## config.mk

```make
export PLATFORM = asap7
export DESIGN_NAME = fetch_unit
export DESIGN_NICKNAME = d
export VERILOG_FILES = /design/src/rtl/fetch_unit.sv
export SDC_FILE = /design/constraint.sdc
export NUM_CORES = 1
export LEC_CHECK = 0
export BUFFER_PORTS_ARGS = -buffer_cell BUFx2_ASAP7_75t_R
export CAP_MARGIN = 15
export CORE_ASPECT_RATIO = 2
export CORE_MARGIN = 1
export CORE_UTILIZATION = 40
export CORNER = TC
export DETAILED_ROUTE_END_ITERATION = 12
export PLACE_DENSITY = 0.69
export RECOVER_POWER = 25
export SLEW_MARGIN = 0
export SYNTH_ARGS = -nofsm -noshare
export SYNTH_HDL_FRONTEND = slang
export SYNTH_SLANG_ARGS = --single-unit
export TNS_END_PERCENT = 10
```

## constraint.sdc

```tcl
# times in ps, capacitances in fF
create_clock -name clk -period 350 [get_ports clk]
set_input_delay 70 -clock clk [delete_from_list [all_inputs] [get_ports clk]]
set_output_delay 70 -clock clk [all_outputs]
set_load 0.5 [all_outputs]
```

## src/rtl/fetch_unit.sv

```systemverilog
// WISC-S25 instruction fetch: owns the PC and the IF/ID register,
// and resolves B/BR/HLT sitting in ID.
module fetch_unit #(
  parameter logic [15:0] RESET_PC = 16'h0000
) (
  input  logic        clk,
  input  logic        rst,
  input  logic        stall,
  output logic [15:0] imem_addr,
  input  logic [15:0] imem_data,
  input  logic        BranchMux,
  input  logic        BranchRegMux,
  input  logic        HaltMux,
  input  logic [2:0]  flags,
  input  logic [15:0] br_reg,
  output logic [15:0] if_id_instr,
  output logic [15:0] if_id_pc_plus2,
  output logic        if_id_valid,
  output logic        taken,
  output logic        halted
);

  typedef enum logic {S_RUN, S_HALT} state_t;

  state_t      r_state;
  logic [15:0] r_pc;
  logic [15:0] r_instr;
  logic [15:0] r_pp2;
  logic        r_valid;

  logic        w_z, w_v, w_n;
  logic        w_cond;
  logic [15:0] w_imm;
  logic [15:0] w_tgt;
  logic        w_halt_id;
  logic        w_taken;
  logic [15:0] w_pc_inc;

  // flags arrive as {Z,V,N}
  assign w_z = flags[2];
  assign w_v = flags[1];
  assign w_n = flags[0];

  always_comb begin
    w_cond = 1'b0;
    unique case (r_instr[11:9])
      3'b000: w_cond = ~w_z;
      3'b001: w_cond = w_z;
      3'b010: w_cond = ~w_z & ~w_n;
      3'b011: w_cond = w_n;
      3'b100: w_cond = w_z | (~w_z & ~w_n);
      3'b101: w_cond = w_n | w_z;
      3'b110: w_cond = w_v;
      3'b111: w_cond = 1'b1;
    endcase
  end

  assign w_imm     = {{6{r_instr[8]}}, r_instr[8:0], 1'b0};
  assign w_tgt     = BranchRegMux ? br_reg : r_pp2 + w_imm;
  assign w_halt_id = HaltMux & r_valid;
  assign w_pc_inc  = r_pc + 16'd2;
  assign w_taken   = r_valid & (BranchMux | BranchRegMux)
                   & w_cond & (r_state != S_HALT);

  always_ff @(posedge clk) begin
    if (rst) begin
      r_state <= S_RUN;
      r_pc    <= RESET_PC;
      r_instr <= 16'h0000;
      r_pp2   <= 16'h0000;
      r_valid <= 1'b0;
    end else begin
      case (r_state)
        S_RUN: begin
          if (w_halt_id) begin
            r_state <= S_HALT;
            r_instr <= 16'h0000;
            r_pp2   <= 16'h0000;
            r_valid <= 1'b0;
          end else if (stall) begin
            r_pc <= r_pc;
          end else if (w_taken) begin
            // redirect and squash the wrong-path word
            r_pc    <= w_tgt;
            r_instr <= 16'h0000;
            r_pp2   <= 16'h0000;
            r_valid <= 1'b0;
          end else begin
            r_pc    <= w_pc_inc;
            r_instr <= imem_data;
            r_pp2   <= w_pc_inc;
            r_valid <= 1'b1;
          end
        end
        S_HALT: r_state <= S_HALT;
        default: r_state <= S_RUN;
      endcase
    end
  end

  assign imem_addr      = r_pc;
  assign if_id_instr    = r_instr;
  assign if_id_pc_plus2 = r_pp2;
  assign if_id_valid    = r_valid;
  assign taken          = w_taken;
  assign halted         = (r_state == S_HALT);

endmodule

```

==> metrics, run 1 <==
leakage=65.99 nW; placed insts=roughly 680; Worst Setup End Kind=register; DRC violations left=0; GRT busiest layer=M3; Setup violations, final=0; fraction of final layout cells sized beyond drive strength 1=0.4929; register-to-register setup slack=9 ps; vias in the first global route=between 4000 and 5000; Reg2Reg Capture Point=if_id_pc_plus2[15]; Detailed Route WL=between 1 and 1.5 mm; Buffers on Ports=around 90; max cap viols=0; Max Fclk=slightly below 3000 MHz; nature of the critical path startpoint=register; register area share after synthesis=0.2599; Rel. slew slack=0.7032; Core Box Area=137.0 µm²; Syn Nets=506; via count=between 4000 and 5000; crit-path max FO=6; Final Hold Fails=0; routability cong.=roughly 0.6; Post-DRT Antenna Nets=0; # H-tree levels=2; Initial DRT Pass Iterations=4; Starting DRT DRC Count=a little over 90; post-synth top area share=0.2599; Skew-Pair Late Insertion Delay=between 60 and 70 ps; Routed WL per cell=approximately 2 µm; Hold WS=40.63 ps; Synth area leader=DFFHQNx1; dpl cell area=roughly 67 µm²; Syn Std Cell Area=approximately 56 µm²; Hold Crit Start=imem_data[5]; Setup CP Type=reg2reg; Post-Layout Inst Area=approximately 68 µm²; Hold WC Path Type=in2reg; pin count of the biggest net entering global routing=26; GR Layer Usage M4=0.01931; Async SR Flop Fraction=0; CTS buffer count=5; total power=roughly 410 µW; #FFs+latches synth=50; I/O Pins=between 90 and 100; die area=approximately 190 µm²; fin worst setup slack=slightly above 9 ps; Worst-Margin Slew=between 90 and 100 ps; Mapped Cells=approximately 460; synth top area cells=DFFHQNx1 (26%), XNOR2x2 (6.9%), AO21x1 (5.9%), AND2x2 (5.8%), NOR2x1 (5.8%); synth unique cells=38; run status=complete, no violations; root buffer cell=BUFx4; Tot GR Track Use=0.08450; Initial Util=0.4096; Power Dens Cells=5976 mW/mm²; post-cts hold buffer count=0; vias per cell=about 6.5; M3 GRT Util=0.1944; Syn. warnings=1; first-pass GRT wire length=2.095 mm; TritonCTS clock tree=built; Finished Layout Cells=around 690; Peak supply drop=~2700 µV; WP data arrival=about 390 ps; Detail Placement HPWL=about 1.1 mm; Reg clk slew, reported paths=approximately 33 ps; reg2reg start=imem_addr[5]; WHS Endpoint=if_id_instr[5]; synthesized area per cell=between 0.1 and 0.15 µm²; Primary FF master, synth=DFFHQNx1; clk sinks=50; hold path depth=3; die height=roughly 19 µm; DP Worst Slack=around 14 ps; setup TNS=0 ps; M2 Usage GRT=0.1463; unrepaired setup endpoints after global routing=false; area delta synth->final=21.65%; cell depth of the worst flop-to-flop path=7; Post-Route Skew=approximately 5.1 ps; n_diodes=0; Slew Limit Fails=0; required time worst endpoint=around 400 ps; Tcrit/Tclk final=0.9737; GRT Residual Overflow=0; Die W=just over 10 µm; nets@finish=~610; Tmin final=340.8 ps; post-layout util=0.4983; clk buf depth=2; Std-Cell Rows=just over 60
-- worst max-delay path by stage --
stage | start | endpoint | slack (ps) | cells past startpoint
after global placement | imem_addr[5] | if_id_pc_plus2[15] | 16 | 7
after CTS | if_id_instr[11] | taken | 9 | 6
final | imem_addr[5] | if_id_pc_plus2[15] | 9 | 7
after global routing | if_id_instr[10] | taken | 0.6 | 6
after floorplan | imem_addr[4] | imem_addr[13] | -2 | 8
after detailed placement | imem_addr[5] | if_id_pc_plus2[15] | 14 | 7
-- worst max-delay path, stage by stage (launching register included) --
cell and delay [ps]:
DFFHQNx1 58, OR5x1 54, OR5x1 64, OR5x1 58
OR2x2 33, XNOR2x1 24, OAI22x1 15, AND2x2 24
-- where the power goes --
| part | switching [mW] | internal [mW] | leakage (nW) |
|---|---|---|---|
| clock network | 0.0676 | 0.0329 | 1.05 |
| registers | 0.00853 | 0.179 | 11.1 |
| logic | 0.0606 | 0.0593 | 53.9 |
-- placed cells by master (no fill, tap or decap), types with 23 or more instances in the layout --
cell type / instances
INVx1: 54
NAND2x1: 25
NOR2x1: 37
BUFx3: 32
OA21x2: 23
XNOR2x2: 24
DFFHQNx1: 50
AND2x2: 35
AO21x1: 38
BUFx2: 93
-- area by class of cell --
type                            instances  area, µm²
Fill cell                             772      68.72
Multi-Input combinational cell        325      36.68
Sequential cell                        50      14.58
Timing Repair Buffer                  127      9.871
Tap cell                              122      3.558
Inverter                               56      2.479
Clock inverter                          3     0.5686
Clock buffer                            5     0.5103
-- registers in the layout, summed over array words and instances, names as in the netlist --
| name | flops |
|---|---|
| halted | 1 |
| imem_addr | 16 |
| if_id_pc_plus2 | 16 |
| if_id_instr | 16 |
| if_id_valid | 1 |
-- kinds of logic after synthesis --
| family | count (synthesis) | share of synthesized area |
|---|---|---|
| compound gates | 138 | 0.3041 |
| simple gates | 149 | 0.2396 |
| fa+ha+maj | 4 | 0.01065 |
| xor+xnor | 34 | 0.09745 |
| flops | 50 | 0.2599 |
| buf+inv | 89 | 0.08836 |
-- what timing repair did --
item,CTS,global route
pin swaps,1,0
gates resized for setup,3,1
setup endpoints to repair,1,1
setup buffers,3,0
cloned,0,0
-- synth_stat cells, drive strengths merged (4+ instances only) --
library cell	count
INV	56
OR5	4
DFFHQN	50
AND2	37
AO21	38
XOR2	9
OR3	16
OA22	6
OR2	10
AND3	8
OAI22	10
OA21	23
AO32	6
AO22	4
NOR2	37
OA211	16
AND4	8
BUF	33
NAND2	25
AOI21	7
XNOR2	25
OA31	7
AOI211	5
-- per-layer routing --
layer  part of all wire  vias to the layer above  wire [µm]
M2                 0.31                     2333        414
M4                0.068                       80         91
M5                0.083                        0        111
M6                    0                        0          0
M3                 0.54                      267        717
M1                    -                     1783          -
M7                    0                        -          0
Note: power is estimated with default switching activity, not from simulation.
==> run 2, diff against run 1 <==
Settings changed: MAX_ROUTING_LAYER from default to M5.
==> metrics, run 2 (same netlist as run 1, synthesis figures left out) <==
most used cell, CP=OR5x1; Post-DRT Antenna Nets=0 (unchanged); # H-tree levels=2 (unchanged); leakage=65.99 nW (about the same); Skew-Pair Late Insertion Delay=62 ps (about the same); clk sinks=50 (unchanged); post-layout util=0.4967 (-0.001597); Peak supply drop=2597 µV (-4.4%); crit-path max FO=6 (unchanged); Worst-Margin Slew=96.59 ps (+1.615 ps); vias per cell=6.478 (-0.13%); required time worst endpoint=402 ps (about the same); placed insts=678 (unchanged); vias in the first global route=4360 (-2.2%); first-pass GRT wire length=2.105 mm (+0.48%); DP Worst Slack=13.79 ps (-0.5519 ps); die height=18.75 µm (unchanged); via count=4457 (-0.13%); GRT Residual Overflow=0 (unchanged); Tmin final=343.2 ps (+2.402 ps); TritonCTS clock tree=built; Finished Layout Cells=688 (unchanged); Worst Setup End Kind=register; Tcrit/Tclk final=0.9806 (+0.006863); CTS buffer count=5 (unchanged); Initial Util=0.4096 (unchanged); Initial DRT Pass Iterations=4 (unchanged); fraction of final layout cells sized beyond drive strength 1=0.4929 (unchanged); Power Dens Cells=5991 mW/mm² (+0.25%); DRC violations left=0 (unchanged); dpl cell area=66.88 µm² (unchanged); Post-Layout Inst Area=68.03 µm² (-0.32%); fin worst setup slack=6.806 ps (-2.402 ps); Tot GR Track Use=0.1105 (+0.02597); commonest cells after routing, fill and taps aside=BUFx2 (93), INVx1 (54), DFFHQNx1 (50); WP data arrival=395 ps (+2 ps); Setup CP Type=reg2reg; Setup violations, final=0 (unchanged); area delta synth->final=21.26%; clk buf depth=2 (unchanged); Final Hold Fails=0 (unchanged); Layout fillers=787 (+1.9%); Detail Placement HPWL=1.092 mm (about the same); most common cell after layout, fill and taps aside=BUFx2; Std-Cell Rows=61 (unchanged); I/O Pins=92 (unchanged); Hold WC Path Type=in2reg; Core Box Area=137.0 µm² (unchanged); max cap viols=0 (unchanged); slowest cell on the critical path=OR5x1; pin count of the biggest net entering global routing=26 (unchanged); Die W=10.37 µm (unchanged); Rel. slew slack=0.6982 (-0.005049); nets@finish=607 (unchanged); n_diodes=0 (unchanged); critical-path cell list=OR5x1 -> OR5x1 -> OR5x1 -> OR2x2 -> XNOR2x1 -> OAI22x1 -> AND2x2; Max Fclk=2914 MHz (-0.70%); unrepaired setup endpoints after global routing=false; Slew Limit Fails=0 (unchanged); Buffers on Ports=91 (unchanged); run status=complete, no violations; nature of the critical path startpoint=register; Reg clk slew, reported paths=35 ps (+2 ps); slowest stage delay, CP=64 ps (about the same); routability cong.=0.6833 (+13%); Starting DRT DRC Count=63 (-32%); root buffer cell=BUFx4; Detailed Route WL=1.353 mm (+1.3%); die area=194.5 µm² (unchanged); Routed WL per cell=1.967 µm (+1.3%); Post-Route Skew=5.933 ps (+0.8785 ps)
==> run 2: changes by cell type in the layout (fill, tap and decap cells not counted), sizes merged <==
cell     before  now
INV          58   59
CKINVDC       1    0
==> run 2: path summary, 6_finish.rpt <==
check,end,slack [ps],start,cells past startpoint
hold / removal,if_id_instr[2],39,imem_data[2],3
setup / recovery,if_id_pc_plus2[15],7,imem_addr[5],7
hold reg to reg,imem_addr[0],65,imem_addr[0],1
setup reg to reg,if_id_pc_plus2[15],7,imem_addr[5],7
==> run 2: what timing repair did <==
action,CTS,global route
setup endpoints to repair,1,1
resized for setup,3,1
setup buffers,3,0
pin swaps,2,0
hold buffers,0,0
==> run 2: power by group <==
group	total [mW]	internal [mW]	leakage [nW]	switching (mW)
clock	0.100	0.0327	1.06	0.0674
combinational	0.120	0.0593	53.9	0.0606
sequential	0.187	0.179	11.1	0.00857
total	0.408	0.271	66.0	0.137
==> run 2: cell type report <==
class | count | area, µm² | share of cell area
clock inverters | 3 | 0.3499 | 0.005144
inverters | 56 | 2.479 | 0.03643
flip-flops and latches | 50 | 14.58 | 0.2143
repair buffers | 127 | 9.871 | 0.1451
clock buffers | 5 | 0.5103 | 0.007501
multi-input cells | 325 | 36.68 | 0.5392
well taps | 122 | 3.558 | 0.05229
==> run 2: per-stage QoR <==
step                power, mW  setup TNS, ps  hold WS (ps)
global route           0.4183              0         36.91
CTS                    0.4084              0         39.04
global placement       0.3120              0         65.71
floorplan              0.2806         -3.331         62.34
finish                 0.4075              0         39.42
detailed placement     0.3128              0         65.71
==> run 2: layer usage <==
layer	GRT usage	routed length, µm	share of wire
M7	-	0	0
M6	-	0	0
M5	0.04601	103	0.076
M4	0.01417	80	0.059
M3	0.1985	731	0.54
M2	0.1499	437	0.32
==> run 2: critical path: cells and delay by family, from the launching register on <==
kind	cells	cell delay, ps
AOI/OAI and AO/OA	1	16
xor gates and xnor gates	1	24
DFF	1	58
and+or+nand+nor	5	234
==> run 3, diff against run 2 <==
--- a/config.mk
+++ b/config.mk
@@ -11,3 +11,3 @@
 export CORE_MARGIN = 1
-export CORE_UTILIZATION = 40
+export CORE_UTILIZATION = 45
 export CORNER = TC
@@ -15,3 +15,3 @@
 export MAX_ROUTING_LAYER = M5
-export PLACE_DENSITY = 0.69
+export PLACE_DENSITY = 0.75
 export RECOVER_POWER = 25
==> constraint.sdc (replaced) <==
# times in ps, capacitances in fF
create_clock -name clk -period 350 [get_ports clk]
set_input_delay 17.5 -clock clk [delete_from_list [all_inputs] [get_ports clk]]
set_output_delay 17.5 -clock clk [all_outputs]
set_load 0.5 [all_outputs]
==> metrics, run 3 (same netlist as run 1, synthesis figures left out) <==
Peak supply drop=2378 µV (-8.4%); most used cell, CP=OR5x1; Detailed Route WL=1.303 mm (-3.7%); Post-Route Skew=4.173 ps (-1.760 ps); Power Dens Cells=5989 mW/mm² (about the same); Die W=9.895 µm (-4.6%); nets@finish=626 (+3.1%); Tot GR Track Use=0.1173 (+0.006849); unrepaired setup endpoints after global routing=false; via count=4473 (+0.36%); max cap viols=0 (unchanged); cts repair resizes=0 (-3); Initial Util=0.4576 (+0.04793); total power=413.8 µW (+1.5%); Worst Setup End Kind=register; slowest cell on the critical path=OR5x1; CTS buffer count=5 (unchanged); Detail Placement HPWL=1.022 mm (-6.5%); # H-tree levels=2 (unchanged); area delta synth->final=23.15%; Max Fclk=2902 MHz (-0.40%); Layout fillers=675 (-14%); Reg clk slew, reported paths=27 ps (-8 ps); run status=complete, no violations; critical-path cell list=OR5x1 -> OR5x1 -> OR5x1 -> OR2x2 -> XNOR2x1 -> OAI22x1 -> AND2x2; most common cell after layout, fill and taps aside=BUFx2; Slew Limit Fails=0 (unchanged); fin worst setup slack=5.412 ps (-1.394 ps); worst path bufs/invs=0 (unchanged); Std-Cell Rows=58 (-4.9%); I/O Pins=92 (unchanged); Rel. slew slack=0.4209 (-0.2773); die height=17.79 µm (-5.1%); Core Box Area=122.6 µm² (-10%); Hold WC Path Type=in2reg; routability cong.=0.6683 (-2.2%); setup TNS=0 ps (unchanged); die area=176.0 µm² (-9.5%); first-pass GRT wire length=2.055 mm (-2.4%); slowest stage delay, CP=62 ps (-2 ps); Starting DRT DRC Count=92 (+46%); required time worst endpoint=399 ps (-3 ps); placed insts=671 (-1.0%); register-to-register setup slack=5 ps (about the same); Tcrit/Tclk final=0.9845 (+0.003983); n_diodes=0 (unchanged); DP Worst Slack=7.452 ps (-6.335 ps); root buffer cell=BUFx4; vias per cell=6.390 (-1.4%); GRT Residual Overflow=0 (unchanged); nature of the critical path startpoint=register; Final Hold Fails=0 (unchanged); Setup violations, final=0 (unchanged); vias in the first global route=4314 (-1.1%); Buffers on Ports=91 (unchanged); CP top delay family=simple AND/OR/NAND/NOR gates; clk sinks=50 (unchanged); Setup CP Type=reg2reg; TritonCTS clock tree=built; clk buf depth=2 (unchanged); Skew-Pair Late Insertion Delay=59 ps (-3 ps); Worst-Margin Slew=185.3 ps (+88.74 ps); crit-path max FO=5 (-1); Initial DRT Pass Iterations=4 (unchanged); fraction of final layout cells sized beyond drive strength 1=0.5051 (+0.01220); pin count of the biggest net entering global routing=33 (+27%); WP data arrival=393 ps (-2 ps); commonest cells after routing, fill and taps aside=BUFx2 (112), INVx1 (56), DFFHQNx1 (50); Tmin final=344.6 ps (+1.394 ps); DRC violations left=0 (unchanged); Post-DRT Antenna Nets=0 (unchanged); Routed WL per cell=1.861 µm (-5.3%); leakage=67.07 nW (+1.6%); Finished Layout Cells=700 (+1.7%)
==> run 3: final cells by class <==
class	count	area (µm²)	area share
clock buffers	7	0.9185	0.01329
multi-input cells	325	36.57	0.5292
flip-flops and latches	50	14.58	0.2110
repair buffers	146	11.20	0.1621
inverters	56	2.449	0.03545
well taps	116	3.383	0.04896
==> run 3: worst paths after layout <==
kind | startpoint | to | cells past startpoint
max reg2reg | imem_addr[2] | if_id_pc_plus2[15] | 7
min reg2reg | imem_addr[0] | imem_addr[0] | 1
max | imem_addr[2] | if_id_pc_plus2[15] | 7
min | br_reg[10] | imem_addr[10] | 4
==> run 3: routing by layer <==
metal | GRT usage | vias up | wire (µm)
M1 | - | 1819 | -
M2 | 0.1934 | 2337 | 482
M3 | 0.1938 | 272 | 663
M4 | 0.02304 | 45 | 117
M5 | 0.02490 | 0 | 41
M6 | - | 0 | 0
M7 | - | - | 0
==> run 3: worst register-to-register path, stage delays in order (launching register included) <==
cell,delay (ps)
DFFHQNx1,56
OR5x1,60
OR5x1,62
OR5x1,57
OR2x2,33
XNOR2x1,24
OAI22x1,15
AND2x2,27
==> run 3: per-stage QoR <==
| step | hold slack, ps | utilization | area [µm²] |
|---|---|---|---|
| after floorplan | 42.16 | - | 56.10 |
| after global placement | 57.40 | 0.5428 | 66.56 |
| after detailed placement | 57.85 | 0.5428 | 66.56 |
| after CTS | 2.202 | 0.5622 | 68.93 |
| after global routing | 2.518 | 0.5635 | 69.09 |
| final | 3.530 | 0.5635 | 69.09 |
==> run 3: where the power goes <==
part,switching (mW),total [mW],internal [mW]
clock network,0.0540,0.104,0.0500
registers,0.00788,0.187,0.179
logic,0.0611,0.123,0.0617
==> run 3: repair_timing <==
action | 4_1_cts | 5_1_grt
endpoints found under the setup margin | 0 | 1
hold endpoints to repair | 25 | 0
hold buffers | 20 | 0
setup buffers | 0 | 2
